--- src/rtl/mux_stim_pkg.sv ---
// Shared types and helpers for the mux stimulus sequencer.
package mux_stim_pkg;

    typedef enum logic [1:0] {
        IDLE = 2'd0,
        RUN  = 2'd1,
        DONE = 2'd2
    } state_t;

    localparam logic [2:0] LAST_STEP = 3'd7;

    function automatic logic [2:0] bin2gray3(input logic [2:0] b);
        return b ^ (b >> 1);
    endfunction

endpackage

--- src/rtl/mux_stim_dwell_cnt.sv ---
// Dwell counter: counts 0..DWELL-1 while enabled, wraps to 0 after the terminal count.
module mux_stim_dwell_cnt
    import mux_stim_pkg::*;
#(
    parameter int DWELL = 10,
    parameter int CNT_W = 16
) (
    input  logic clk,
    input  logic rst_n,
    input  logic en,
    input  logic clr,
    output logic tc
);

    localparam logic [CNT_W-1:0] TC_VAL = CNT_W'(DWELL - 1);

    logic [CNT_W-1:0] cnt;

    assign tc = (cnt == TC_VAL);

    always_ff @(posedge clk or negedge rst_n) begin
        if (!rst_n) begin
            cnt <= '0;
        end else if (clr) begin
            cnt <= '0;
        end else if (en) begin
            cnt <= tc ? '0 : cnt + CNT_W'(1);
        end
    end

endmodule

--- src/rtl/mux_stim_sequencer.sv ---
// Sweeps all eight {I0, I1, sel} combinations for the 2:1 mux, holding each for DWELL cycles.
// Handshake: start is taken only in IDLE/DONE; busy is high for the whole sweep; done is a level until the next start or abort.
module mux_stim_sequencer
    import mux_stim_pkg::*;
#(
    parameter int DWELL = 10,
    parameter int CNT_W = 16
) (
    input  logic       clk,
    input  logic       rst_n,
    input  logic       start,
    input  logic       abort,
    input  logic       hold,
    input  logic       loop_en,
    input  logic       gray_mode,
    output logic       I0,
    output logic       I1,
    output logic       sel,
    output logic [2:0] step,
    output logic       vld,
    output logic       wrap,
    output logic       busy,
    output logic       done,
    output logic [1:0] state_dbg
);

    localparam logic [1:0] S_IDLE = IDLE;
    localparam logic [1:0] S_RUN  = RUN;
    localparam logic [1:0] S_DONE = DONE;

    logic [1:0] state;
    logic [2:0] step_q;
    logic [2:0] pat_q;
    logic       gray_q;
    logic       tc;
    logic       cnt_clr;

    function automatic logic [2:0] pattern(input logic [2:0] k, input logic g);
        return g ? bin2gray3(k) : k;
    endfunction

    // Counter idles at zero outside RUN so every sweep starts with a full dwell.
    assign cnt_clr = abort || (state != S_RUN);

    mux_stim_dwell_cnt #(
        .DWELL (DWELL),
        .CNT_W (CNT_W)
    ) u_dwell_cnt (
        .clk   (clk),
        .rst_n (rst_n),
        .en    (~hold),
        .clr   (cnt_clr),
        .tc    (tc)
    );

    assign {I0, I1, sel} = pat_q;
    assign step          = step_q;
    assign state_dbg     = state;

    always_ff @(posedge clk or negedge rst_n) begin
        if (!rst_n) begin
            state  <= S_IDLE;
            step_q <= '0;
            pat_q  <= '0;
            gray_q <= 1'b0;
            vld    <= 1'b0;
            wrap   <= 1'b0;
            busy   <= 1'b0;
            done   <= 1'b0;
        end else begin
            vld  <= 1'b0;
            wrap <= 1'b0;
            if (abort) begin
                state  <= S_IDLE;
                step_q <= '0;
                pat_q  <= '0;
                busy   <= 1'b0;
                done   <= 1'b0;
            end else begin
                case (state)
                    S_IDLE, S_DONE: begin
                        if (start) begin
                            state  <= S_RUN;
                            step_q <= '0;
                            pat_q  <= pattern(3'd0, gray_mode);
                            gray_q <= gray_mode;
                            vld    <= 1'b1;
                            busy   <= 1'b1;
                            done   <= 1'b0;
                        end
                    end
                    S_RUN: begin
                        if (!hold && tc) begin
                            if (step_q != LAST_STEP) begin
                                step_q <= step_q + 3'd1;
                                pat_q  <= pattern(step_q + 3'd1, gray_q);
                                vld    <= 1'b1;
                            end else if (loop_en) begin
                                step_q <= '0;
                                pat_q  <= pattern(3'd0, gray_q);
                                vld    <= 1'b1;
                                wrap   <= 1'b1;
                            end else begin
                                // Outputs keep the last combination while parked in DONE.
                                state <= S_DONE;
                                busy  <= 1'b0;
                                done  <= 1'b1;
                            end
                        end
                    end
                    default: state <= S_IDLE;
                endcase
            end
        end
    end

endmodule

--- config.mk ---
export PLATFORM = asap7
export DESIGN_NAME = mux_stim_sequencer
export DESIGN_NICKNAME = d
export VERILOG_FILES = /design/src/rtl/mux_stim_pkg.sv /design/src/rtl/mux_stim_dwell_cnt.sv /design/src/rtl/mux_stim_sequencer.sv
export SDC_FILE = /design/constraint.sdc
export NUM_CORES = 1
export LEC_CHECK = 0
export BUFFER_PORTS_ARGS = -buffer_cell BUFx2_ASAP7_75t_R
export CAP_MARGIN = 20
export CORE_MARGIN = 0.5
export CORE_UTILIZATION = 30
export CORNER = BC
export CTS_BUF_LIST = BUFx8_ASAP7_75t_R
export DETAILED_ROUTE_END_ITERATION = 8
export GPL_ROUTABILITY_DRIVEN = 0
export SLEW_MARGIN = 20
export SYNTH_ARGS = -nofsm -noshare
export SYNTH_HDL_FRONTEND = slang
export SYNTH_HIERARCHICAL = 1
export SYNTH_MINIMUM_KEEP_SIZE = 0
export SYNTH_SLANG_ARGS = --single-unit
--- constraint.sdc ---
# times in ps, capacitances in fF
create_clock -name clk -period 670 [get_ports clk]
set_input_delay 100.5 -clock clk [delete_from_list [all_inputs] [get_ports clk]]
set_output_delay 100.5 -clock clk [all_outputs]
set_load 5 [all_outputs]
==> results of run 1 <==
==> power by group through the flow <==
| stage | logic, W | registers, W | clock network (W) |
|---|---|---|---|
| finish | 0.0000193 | 0.0000402 | 0.0000421 |
| global route | 0.0000203 | 0.0000403 | 0.0000445 |
| CTS | 0.0000193 | 0.0000402 | 0.0000429 |
| detailed placement | 0.0000193 | 0.0000412 | 0 |
| global placement | 0.0000192 | 0.0000412 | 0 |
| floorplan | 0.0000166 | 0.0000401 | 0 |
==> final timing paths <==
path                         startpoint             endpoint
max in group asynchronous         rst_n                  vld
min reg2reg                        done                 done
max                               abort  u_dwell_cnt/cnt[11]
min in group asynchronous         rst_n   u_dwell_cnt/cnt[5]
max reg2reg                state_dbg[0]  u_dwell_cnt/cnt[11]
min                                done                 done
==> area by class of cell <==
class / instances / area (sq um) / share of cell area
Multi-Input combinational cell: 112 / 12.4 / 0.422
Sequential cell: 28 / 10.6 / 0.362
Clock inverter: 1 / 0.0729 / 0.00249
Tie cell: 28 / 1.22 / 0.0418
Inverter: 28 / 1.27 / 0.0433
Clock buffer: 3 / 0.525 / 0.0179
Tap cell: 66 / 1.92 / 0.0657
Timing Repair Buffer: 18 / 1.31 / 0.0448
==> per-layer routing <==
metal  GRT usage  vias to the layer above  routed length (um)
M5        0.0186                        0                  12
M6             0                        0                   0
M1             -                      676                   -
M4       0.00568                       20                  18
M3         0.113                       81                 227
M7             0                        -                   0
M2         0.132                     1025                 182
==> worst reg2reg max path, stage delays in order (launching register included) <==
cell	delay (ps)
DFFASRHQNx1	67
NOR2x2	18
AND2x2	24
INVx2	22
NOR2x2	24
OR5x2	49
XOR2x2	28
AND2x2	14
==> synthesized netlist by cell type (all sizes together) (2+ instances only) <==
library cell	n	area share
BUF	7	0.029
NAND2	5	0.017
INV	28	0.051
OR2	2	0.0070
XNOR2	2	0.013
DFFASRHQN	28	0.42
TIEHI	2	0.0035
AOI22	2	0.012
AND5	3	0.014
AOI21	4	0.019
OR3	14	0.050
AND2	10	0.035
OR4	9	0.038
OR5	6	0.029
AO21	9	0.033
NOR2	6	0.026
AND3	15	0.052
AO32	2	0.010
OA211	3	0.014
AND4	3	0.013
XOR2	3	0.019
NOR3	2	0.013
OAI21	4	0.019
AOI211	2	0.014
==> cell families after synthesis <==
logic type,share of synthesized area
buf+inv,0.0797
flops,0.424
xor+xnor,0.0320
compound gates,0.156
simple gates,0.305
other cells,0.00349
==> per-stage QoR <==
| stage | hold slack (ps) | instances |
|---|---|---|
| CTS | 41.2 | 284 |
| detailed placement | 40.2 | 280 |
| floorplan | 37.3 | 203 |
| global route | 43.2 | 284 |
| finish | 41.2 | 284 |
| global placement | 41.2 | 280 |
==> state kept, by name (all words and copies together) (netlist names), 2 cells and up <==
signal and cells:
u_dwell_cnt/cnt 16, pat_q 2, step 3, state_dbg 2
==> results.yml, run 1 <==
status:
  outcome: "finished clean"
worst_setup_path:
  worstSetupStartpointType: "primary input"
  cp-end-kind: "flip-flop"
  critPathRequiredTime_ps: 693
  critPathMaxStageDelay_ps: 49
  path_cells: "BUFx2, NOR2x2, AND2x2, INVx2, NOR2x2, OR5x2, XOR2x2, AND2x2"
  critical_path.top_delay_family: "simple AND/OR/NAND/NOR gates"
  critPathKind: "in -> reg"
  crit_buf_inv: 2
  cp.depth: 8
  highest_delay_cell_along_the_critical_path: "OR5x2"
  crit_fanout: 9
  arrival_ps: 290
  reg2reg_depth: 7
  reg2reg_slack_ps: 410
layout:
  finish.instance_area_sq_um: 29.3
  finish.utilization: 0.363
  layout.filler_cells: 433
  syn2layout_area_growth_pct: 16.9
  diode_count: 0
  final_layout_size_suffix_gt1_frac: 0.284
  layout_common_cells: "DFFASRHQNx1, TIEHIx1, INVx1"
  finish.net_count: 226
route:
  route.vias.total: 1802
  first_pass_iters: 2
  avgViaCountPerCell: 6.35
  postRouteAntennaNets: 0
  remaining_drc_errors: 0
  routed_wirelength_um: 441
  post_drt_wl_per_cell_um: 1.55
  drt-initial-drc-count: 37
timing:
  period_needed_ps: 267
  timing.setup.tns_ps: 0
  number_of_pins_exceeding_their_max_slew_limit_in_the_final_report: 0
  tightestPinTransition_ps: 95.3
  fin_crit_sh: 0.398
  fin_worst_skew_ps: 2.13
  final.setup.worst_slack_ps: 403
  maxSlewHeadroom: 0.702
  setup_viol: 0
  fmax_mhz: 3750
  final_hold_viol_count: 0
  grt_setup_unrepaired: "no"
yosys:
  yosysSeqAreaShare: 0.424
  synth_cells: 177
  synth.ff_latch_count: 28
  synthesis.area_sq_um: 25.1
  postSynth.asyncResetShare: 1.00
  synth.distinct_cells: 38
  postSynthAreaPerCell_sq_um: 0.142
  dominantRegCellSynth: "DFFASRHQNx1"
  synth_warnings: 33
die:
  ios: 19
  floorplan.die_area_sq_um: 103
  die-height_um: 10.1
  placementRows: 33
  die_w_um: 10.1
  initial_core_util: 0.310
  core-area_sq_um: 80.8
global_routing:
  grtUsageTotal: 0.0554
  first_pass_grt_wire_length_um: 726
  first_global_vias: 1631
  grt_start_max_net_pins: 29
  grt-ovfl-total: 0
clock_network:
  clk_path_buf_depth: 2
  clk_pin_slew_worst_paths_ps: 15
  tritoncts: "done"
  cts_repair_resize_count: 0
  worstSkewPairLatency_ps: 36
  root_buffer: "BUFx8"
  clock_sink_count: 28
  post-cts-setup-buffer-count: 0
  cts_buffers: 3
  cts-hold-fix-buffers: 0
  cts_max_level: 1
run:
  cap_violations: 0
power_and_ir_drop:
  power.sequential.fraction: 0.395
  max-vdd-ir-drop_v: 0.00120
  pwr-share-clk: 0.414
  power_frac_comb: 0.190
  power_switching_w: 0.0000361
  total_leakage_power_nw: 13.0
  power.density_cell_area_mw_per_mm2: 3470
  cellInternalPower_w: 0.0000655
  sw_frac_of_total: 0.355
  totalPowerFinal_w: 0.000102
placed_design:
  portBuffers: 18
  post-place-ws_ps: 368
  dpl_cell_area_sq_um: 28.7
  dp.final_hpwl_um: 324
hold_path:
  timing.hold.worst.class: "reg -> reg"
  worst_hold_path_cell_count: 1
Power figures use the tool's default switching activity.
==> run 2: changes to the inputs <==
Settings changed: ABC_AREA set to 1.
Clock period 670 ps to 230 ps, I/O delays scaled along.
==> run 2 against run 1 <==
  * Clock skew up 0.93 ps
  * Non-clock buffer count grew 11
  * Sequential cell count did not move
  * Setup slack got worse by 380 ps
  * Largest power group is now registers
  * Sequential share of layout area fell by 5.3 points
  * Final cell count is 18% higher
  * Power rose to 3.7 times the previous value
  * Combinational power grew to 6.3 times the previous value
  * Critical endpoint is now step[2]
  * Core utilization increased by 0.072 points
  * Register-to-register slack worse by 380 ps
  * Area after synthesis is 14% higher
==> results.yml, run 2 <==
clock_network:
  cts_repair_resize_count: 0
  worstSkewPairLatency_ps: 36
  root_buffer: "BUFx8"
  clk_pin_slew_worst_paths_ps: 18
  clock_sink_count: 28
  post-cts-setup-buffer-count: 0
  tritoncts: "done"
  clk_path_buf_depth: 2
  cts_buffers: 3
  cts_max_level: 1
  cts-hold-fix-buffers: 0
placed_design:
  dp.final_hpwl_um: 391
  portBuffers: 18
yosys:
  synthSimpleGateAreaFrac: 0.382
  synth.ff_latch_count: 28
  postSynthAreaPerCell_sq_um: 0.137
  synth.most_common_cell: "DFFASRHQNx1"
  synth_cells: 210
  synth_comb_area_leader: "simple AND/OR/NAND/NOR gates"
  post_synth_xor_area_fraction: 0.00559
  netlist.top_cell.by_area: "DFFASRHQNx1"
  post_synthesis_adder_cell_area_fraction: 0
  synth_warnings: 33
  synth_commonest_cells: "DFFASRHQNx1, NAND2x1, INVx1, OAI21x1, NOR2x1"
  postSynth.asyncResetShare: 1.00
  dominantRegCellSynth: "DFFASRHQNx1"
  synth.distinct_cells: 29
  synth_compound_area_frac: 0.167
  synth_top_cell_area_share: 0.370
  synthesis.area_sq_um: 28.7
  synth_area_leaders: "DFFASRHQNx1, OAI21x1, NAND2x1, NOR2x1, NOR2x2"
  yosysSeqAreaShare: 0.370
timing:
  timing.setup.tns_ps: 0
  fmax_mhz: 4890
  fin_crit_sh: 0.890
  maxSlewHeadroom: 0.695
  number_of_pins_exceeding_their_max_slew_limit_in_the_final_report: 0
  period_needed_ps: 205
  final_hold_viol_count: 0
  setup_viol: 0
  grt_setup_unrepaired: "no"
  fin_worst_skew_ps: 3.07
  tightestPinTransition_ps: 97.6
worst_setup_path:
  critPathRequiredTime_ps: 256
  arrival_ps: 231
  rr_endpoint: "step[2]"
  critPathKind: "reg -> reg"
  worstSetupStartpointType: "flip-flop"
  crit-reg2reg-launch: "u_dwell_cnt/cnt[0]"
  crit_fanout: 4
  cp-end-kind: "flip-flop"
  reg2reg_depth: 9
  reg2reg_slack_ps: 25
layout:
  diode_count: 0
  layout.filler_cells: 458
  top_register: "u_dwell_cnt/cnt"
  largest_register_ffs: 16
  syn2layout_area_growth_pct: 19.7
  final_layout_size_suffix_gt1_frac: 0.258
  layout_common_cells: "DFFASRHQNx1, TIEHIx1, NAND2x1"
  finish.net_count: 272
route:
  first_pass_iters: 2
  post_drt_wl_per_cell_um: 1.48
  routed_wirelength_um: 496
  route.vias.total: 1929
  drt-initial-drc-count: 13
  remaining_drc_errors: 0
  avgViaCountPerCell: 5.74
  postRouteAntennaNets: 0
global_routing:
  first_global_vias: 1870
  grtUsageTotal: 0.0569
  grt_start_max_net_pins: 29
  first_pass_grt_wire_length_um: 840
  grt-ovfl-total: 0
die:
  ios: 19
  floorplan.die_area_sq_um: 116
  core-area_sq_um: 94.5
  placementRows: 36
  die_w_um: 10.8
  die-height_um: 10.8
  initial_core_util: 0.304
hold_path:
  worst_hold_path_cell_count: 2
  holdCritStartpoint: "loop_en"
  timing.hold.worst.class: "in -> reg"
  hold_end: "wrap"
power_and_ir_drop:
  max-vdd-ir-drop_v: 0.00403
  totalPowerFinal_w: 0.000380
  power.density_cell_area_mw_per_mm2: 11100
  total_leakage_power_nw: 16.5
run:
  cap_violations: 0
status:
  outcome: "finished clean"
-- run 2: cell count changes in the layout (fill, tap and decap cells not counted), moves of 11 or more --
cell     before  now
BUFx3         0   11
NAND2x1       5   26
NOR2x1        4   18
OAI21x1       4   21
OR3x1        12    1
-- run 2: logic make-up after synthesis --
group	after synthesis
simple gates	100
compound gates	43
buf+inv	36
flops	28
other cells	2
xor+xnor	1
-- run 2: layout make-up --
type / count / area (sq um) / share of cell area
Multi-Input combinational cell: 144 / 15.9 / 0.463
Sequential cell: 28 / 10.6 / 0.309
Timing Repair Buffer: 29 / 2.27 / 0.0663
Tap cell: 72 / 2.10 / 0.0612
Inverter: 31 / 1.60 / 0.0467
Tie cell: 28 / 1.22 / 0.0357
Clock buffer: 3 / 0.525 / 0.0153
Clock inverter: 1 / 0.0729 / 0.00212
-- run 2: worst max-delay path by stage --
stage                       start                  end  cells after the start
3_5_place_dp   u_dwell_cnt/cnt[0]              step[2]                      9
6_report       u_dwell_cnt/cnt[0]              step[2]                      9
3_3_place_gp   u_dwell_cnt/cnt[0]              step[2]                      9
4_1_cts        u_dwell_cnt/cnt[0]              step[2]                      9
5_1_grt        u_dwell_cnt/cnt[0]              step[2]                      9
2_1_floorplan        state_dbg[0]  u_dwell_cnt/cnt[10]                      9
-- run 2: through the flow --
| stage | setup slack, ps | instances | utilization | hold slack (ps) | area (sq um) |
|---|---|---|---|---|---|
| after floorplan | 18.0 | 236 | - | 17.6 | 29.8 |
| after global placement | 27.7 | 332 | 0.357 | 38.2 | 33.7 |
| after detailed placement | 24.5 | 332 | 0.357 | 38.2 | 33.7 |
| after CTS | 23.3 | 336 | 0.363 | 13.9 | 34.3 |
| after global routing | 18.1 | 336 | 0.363 | 11.0 | 34.3 |
| final | 25.4 | 336 | 0.363 | 12.0 | 34.3 |
-- run 2: critical path, stage by stage, from the launching register on --
cell and delay (ps):
DFFASRHQNx1 44, INVx1 15, AND4x1 28, AND4x1 26, NAND2x1 13, INVx1 18
OAI21x1 12, AOI21x1 20, NAND2x1 10, NAND2x1 9
-- run 2: where the power goes --
group	switching [W]	leakage (nW)	internal, W
registers	0.0000108	2.84	0.000124
logic	0.0000785	13.2	0.0000426
clock network	0.0000618	0.506	0.0000619
total	0.000151	16.5	0.000229
-- run 2: routing by layer --
metal | global-route usage | up-vias | routed length, um
M7 | 0 | - | 0
M6 | 0 | 0 | 0
M5 | 0.00370 | 0 | 2
M4 | 0.0171 | 7 | 31
M3 | 0.120 | 86 | 260
M2 | 0.135 | 1083 | 202
M1 | - | 753 | -
==> run 3: changes to the inputs <==
Settings changed: PLACE_DENSITY set to 0.48.
==> run 3 against run 2 <==
  * Combinational power about the same
  * Sequential cell count unchanged
  * Maximum frequency up 2.8%
  * First-iteration DRC count up 110%
  * Core utilization about the same
  * Sequential share of layout area about the same
  * Wire length up 7.3%
  * Power down 1.3%
  * Critical endpoint is now step[1]
  * Largest power group unchanged
==> results.yml, run 3 (same netlist as run 2, synthesis figures left out) <==
timing:
  tightestPinTransition_ps: 101
  fin_worst_skew_ps: 2.06
  setup_viol: 0
  period_needed_ps: 199
  fmax_mhz: 5030
  timing.setup.tns_ps: 0
  fin_crit_sh: 0.865
  maxSlewHeadroom: 0.684
  grt_setup_unrepaired: "no"
  number_of_pins_exceeding_their_max_slew_limit_in_the_final_report: 0
  final_hold_viol_count: 0
clock_network:
  cts_max_level: 1
  clock_sink_count: 28
  tritoncts: "done"
  cts-hold-fix-buffers: 0
  worstSkewPairLatency_ps: 36
  clk_pin_slew_worst_paths_ps: 15
  root_buffer: "BUFx8"
  clk_path_buf_depth: 2
  post-cts-setup-buffer-count: 0
  cts_repair_resize_count: 0
  cts_buffers: 3
power_and_ir_drop:
  pwr-share-clk: 0.312
  power_switching_w: 0.000147
  total_leakage_power_nw: 16.6
  sw_frac_of_total: 0.392
  max-vdd-ir-drop_v: 0.00287
  cellInternalPower_w: 0.000228
  power_frac_comb: 0.327
  power.density_cell_area_mw_per_mm2: 10900
  totalPowerFinal_w: 0.000375
  power.sequential.fraction: 0.361
global_routing:
  grt.busiest_layer: "M2"
  grt_use_m2: 0.145
  grt_start_max_net_pins: 29
  grtUsageTotal: 0.0625
  first_pass_grt_wire_length_um: 896
  first_global_vias: 1900
  groute.layer.m3.usage: 0.133
  grt-ovfl-total: 0
  groute.layer.m4.usage: 0.0143
worst_setup_path:
  path_cells: "INVx1, AND4x1, AND4x1, NAND2x1, INVx1, OAI21x1, AOI21x1, BUFx3, OAI21x1"
  crit_buf_inv: 3
  critPathRequiredTime_ps: 261
  worstSetupStartpointType: "flip-flop"
  critPathMaxStageDelay_ps: 44
  crit_fanout: 3
  arrival_ps: 230
  highest_delay_cell_along_the_critical_path: "DFFASRHQNx1"
  cp-end-kind: "flip-flop"
  critPathKind: "reg -> reg"
  critical_path.top_delay_family: "simple AND/OR/NAND/NOR gates"
placed_design:
  dp.final_hpwl_um: 421
  portBuffers: 18
hold_path:
  timing.hold.worst.class: "in -> reg"
die:
  initial_core_util: 0.304
  floorplan.die_area_sq_um: 116
  die_w_um: 10.8
  placementRows: 36
  die-height_um: 10.8
  ios: 19
  core-area_sq_um: 94.5
layout:
  finish.utilization: 0.363
  syn2layout_area_growth_pct: 19.7
  diode_count: 0
  layout_common_cells: "DFFASRHQNx1, TIEHIx1, NAND2x1"
  final_layout_size_suffix_gt1_frac: 0.258
  finish.net_count: 273
  largest_register_ffs: 16
  top_register: "u_dwell_cnt/cnt"
route:
  drt-initial-drc-count: 27
  avgViaCountPerCell: 5.52
  first_pass_iters: 2
  remaining_drc_errors: 0
  route.vias.total: 1854
  routed_wirelength_um: 532
  post_drt_wl_per_cell_um: 1.58
  postRouteAntennaNets: 0
run:
  cap_violations: 0
status:
  outcome: "finished clean"
-- run 3: cell count changes in the layout (fill, tap and decap cells not counted), sizes merged --
cell  before  now
BUF       32   33
INV       32   31
-- run 3: power by group through the flow --
stage	sequential, W	combinational (W)	clock (W)
finish	0.000135	0.000123	0.000117
global route	0.000136	0.000129	0.000126
CTS	0.000135	0.000124	0.000122
detailed placement	0.000138	0.000124	0
global placement	0.000138	0.000124	0
floorplan	0.000142	0.0000921	0
-- run 3: area by class of cell --
type / count / area [sq um]
fillers: 495 / 60.1
multi-input cells: 144 / 15.9
flip-flops and latches: 28 / 10.6
repair buffers: 30 / 2.36
well taps: 72 / 2.10
inverters: 31 / 1.60
tie cells: 28 / 1.22
clock buffers: 3 / 0.525
-- run 3: through the flow --
stage,std cells,hold slack [ps],area (sq um),setup slack [ps]
floorplan,236,17.6,29.8,18.0
global placement,333,38.6,33.8,33.2
detailed placement,333,38.8,33.8,33.4
CTS,336,13.5,34.3,30.9
global route,336,14.0,34.3,22.5
finish,336,14.3,34.3,31.0
-- run 3: final timing paths --
kind	from	end	slack, ps	cells past startpoint
setup reg to reg	u_dwell_cnt/cnt[0]	step[1]	31	9
max in group asynchronous	rst_n	busy	197	1
hold reg to reg	done	done	38	1
hold / removal	loop_en	wrap	14	2
min in group asynchronous	rst_n	u_dwell_cnt/cnt[14]	14	1
setup / recovery	u_dwell_cnt/cnt[0]	step[1]	31	9
-- run 3: routing by layer --
metal  wire length, um  share of wire  vias to the layer above
M4                  22          0.041                        9
M6                   0              0                        0
M2                 233           0.44                     1040
M1                   -              -                      753
M3                 270           0.51                       52
M5                   6          0.011                        0
M7                   0              0                        -
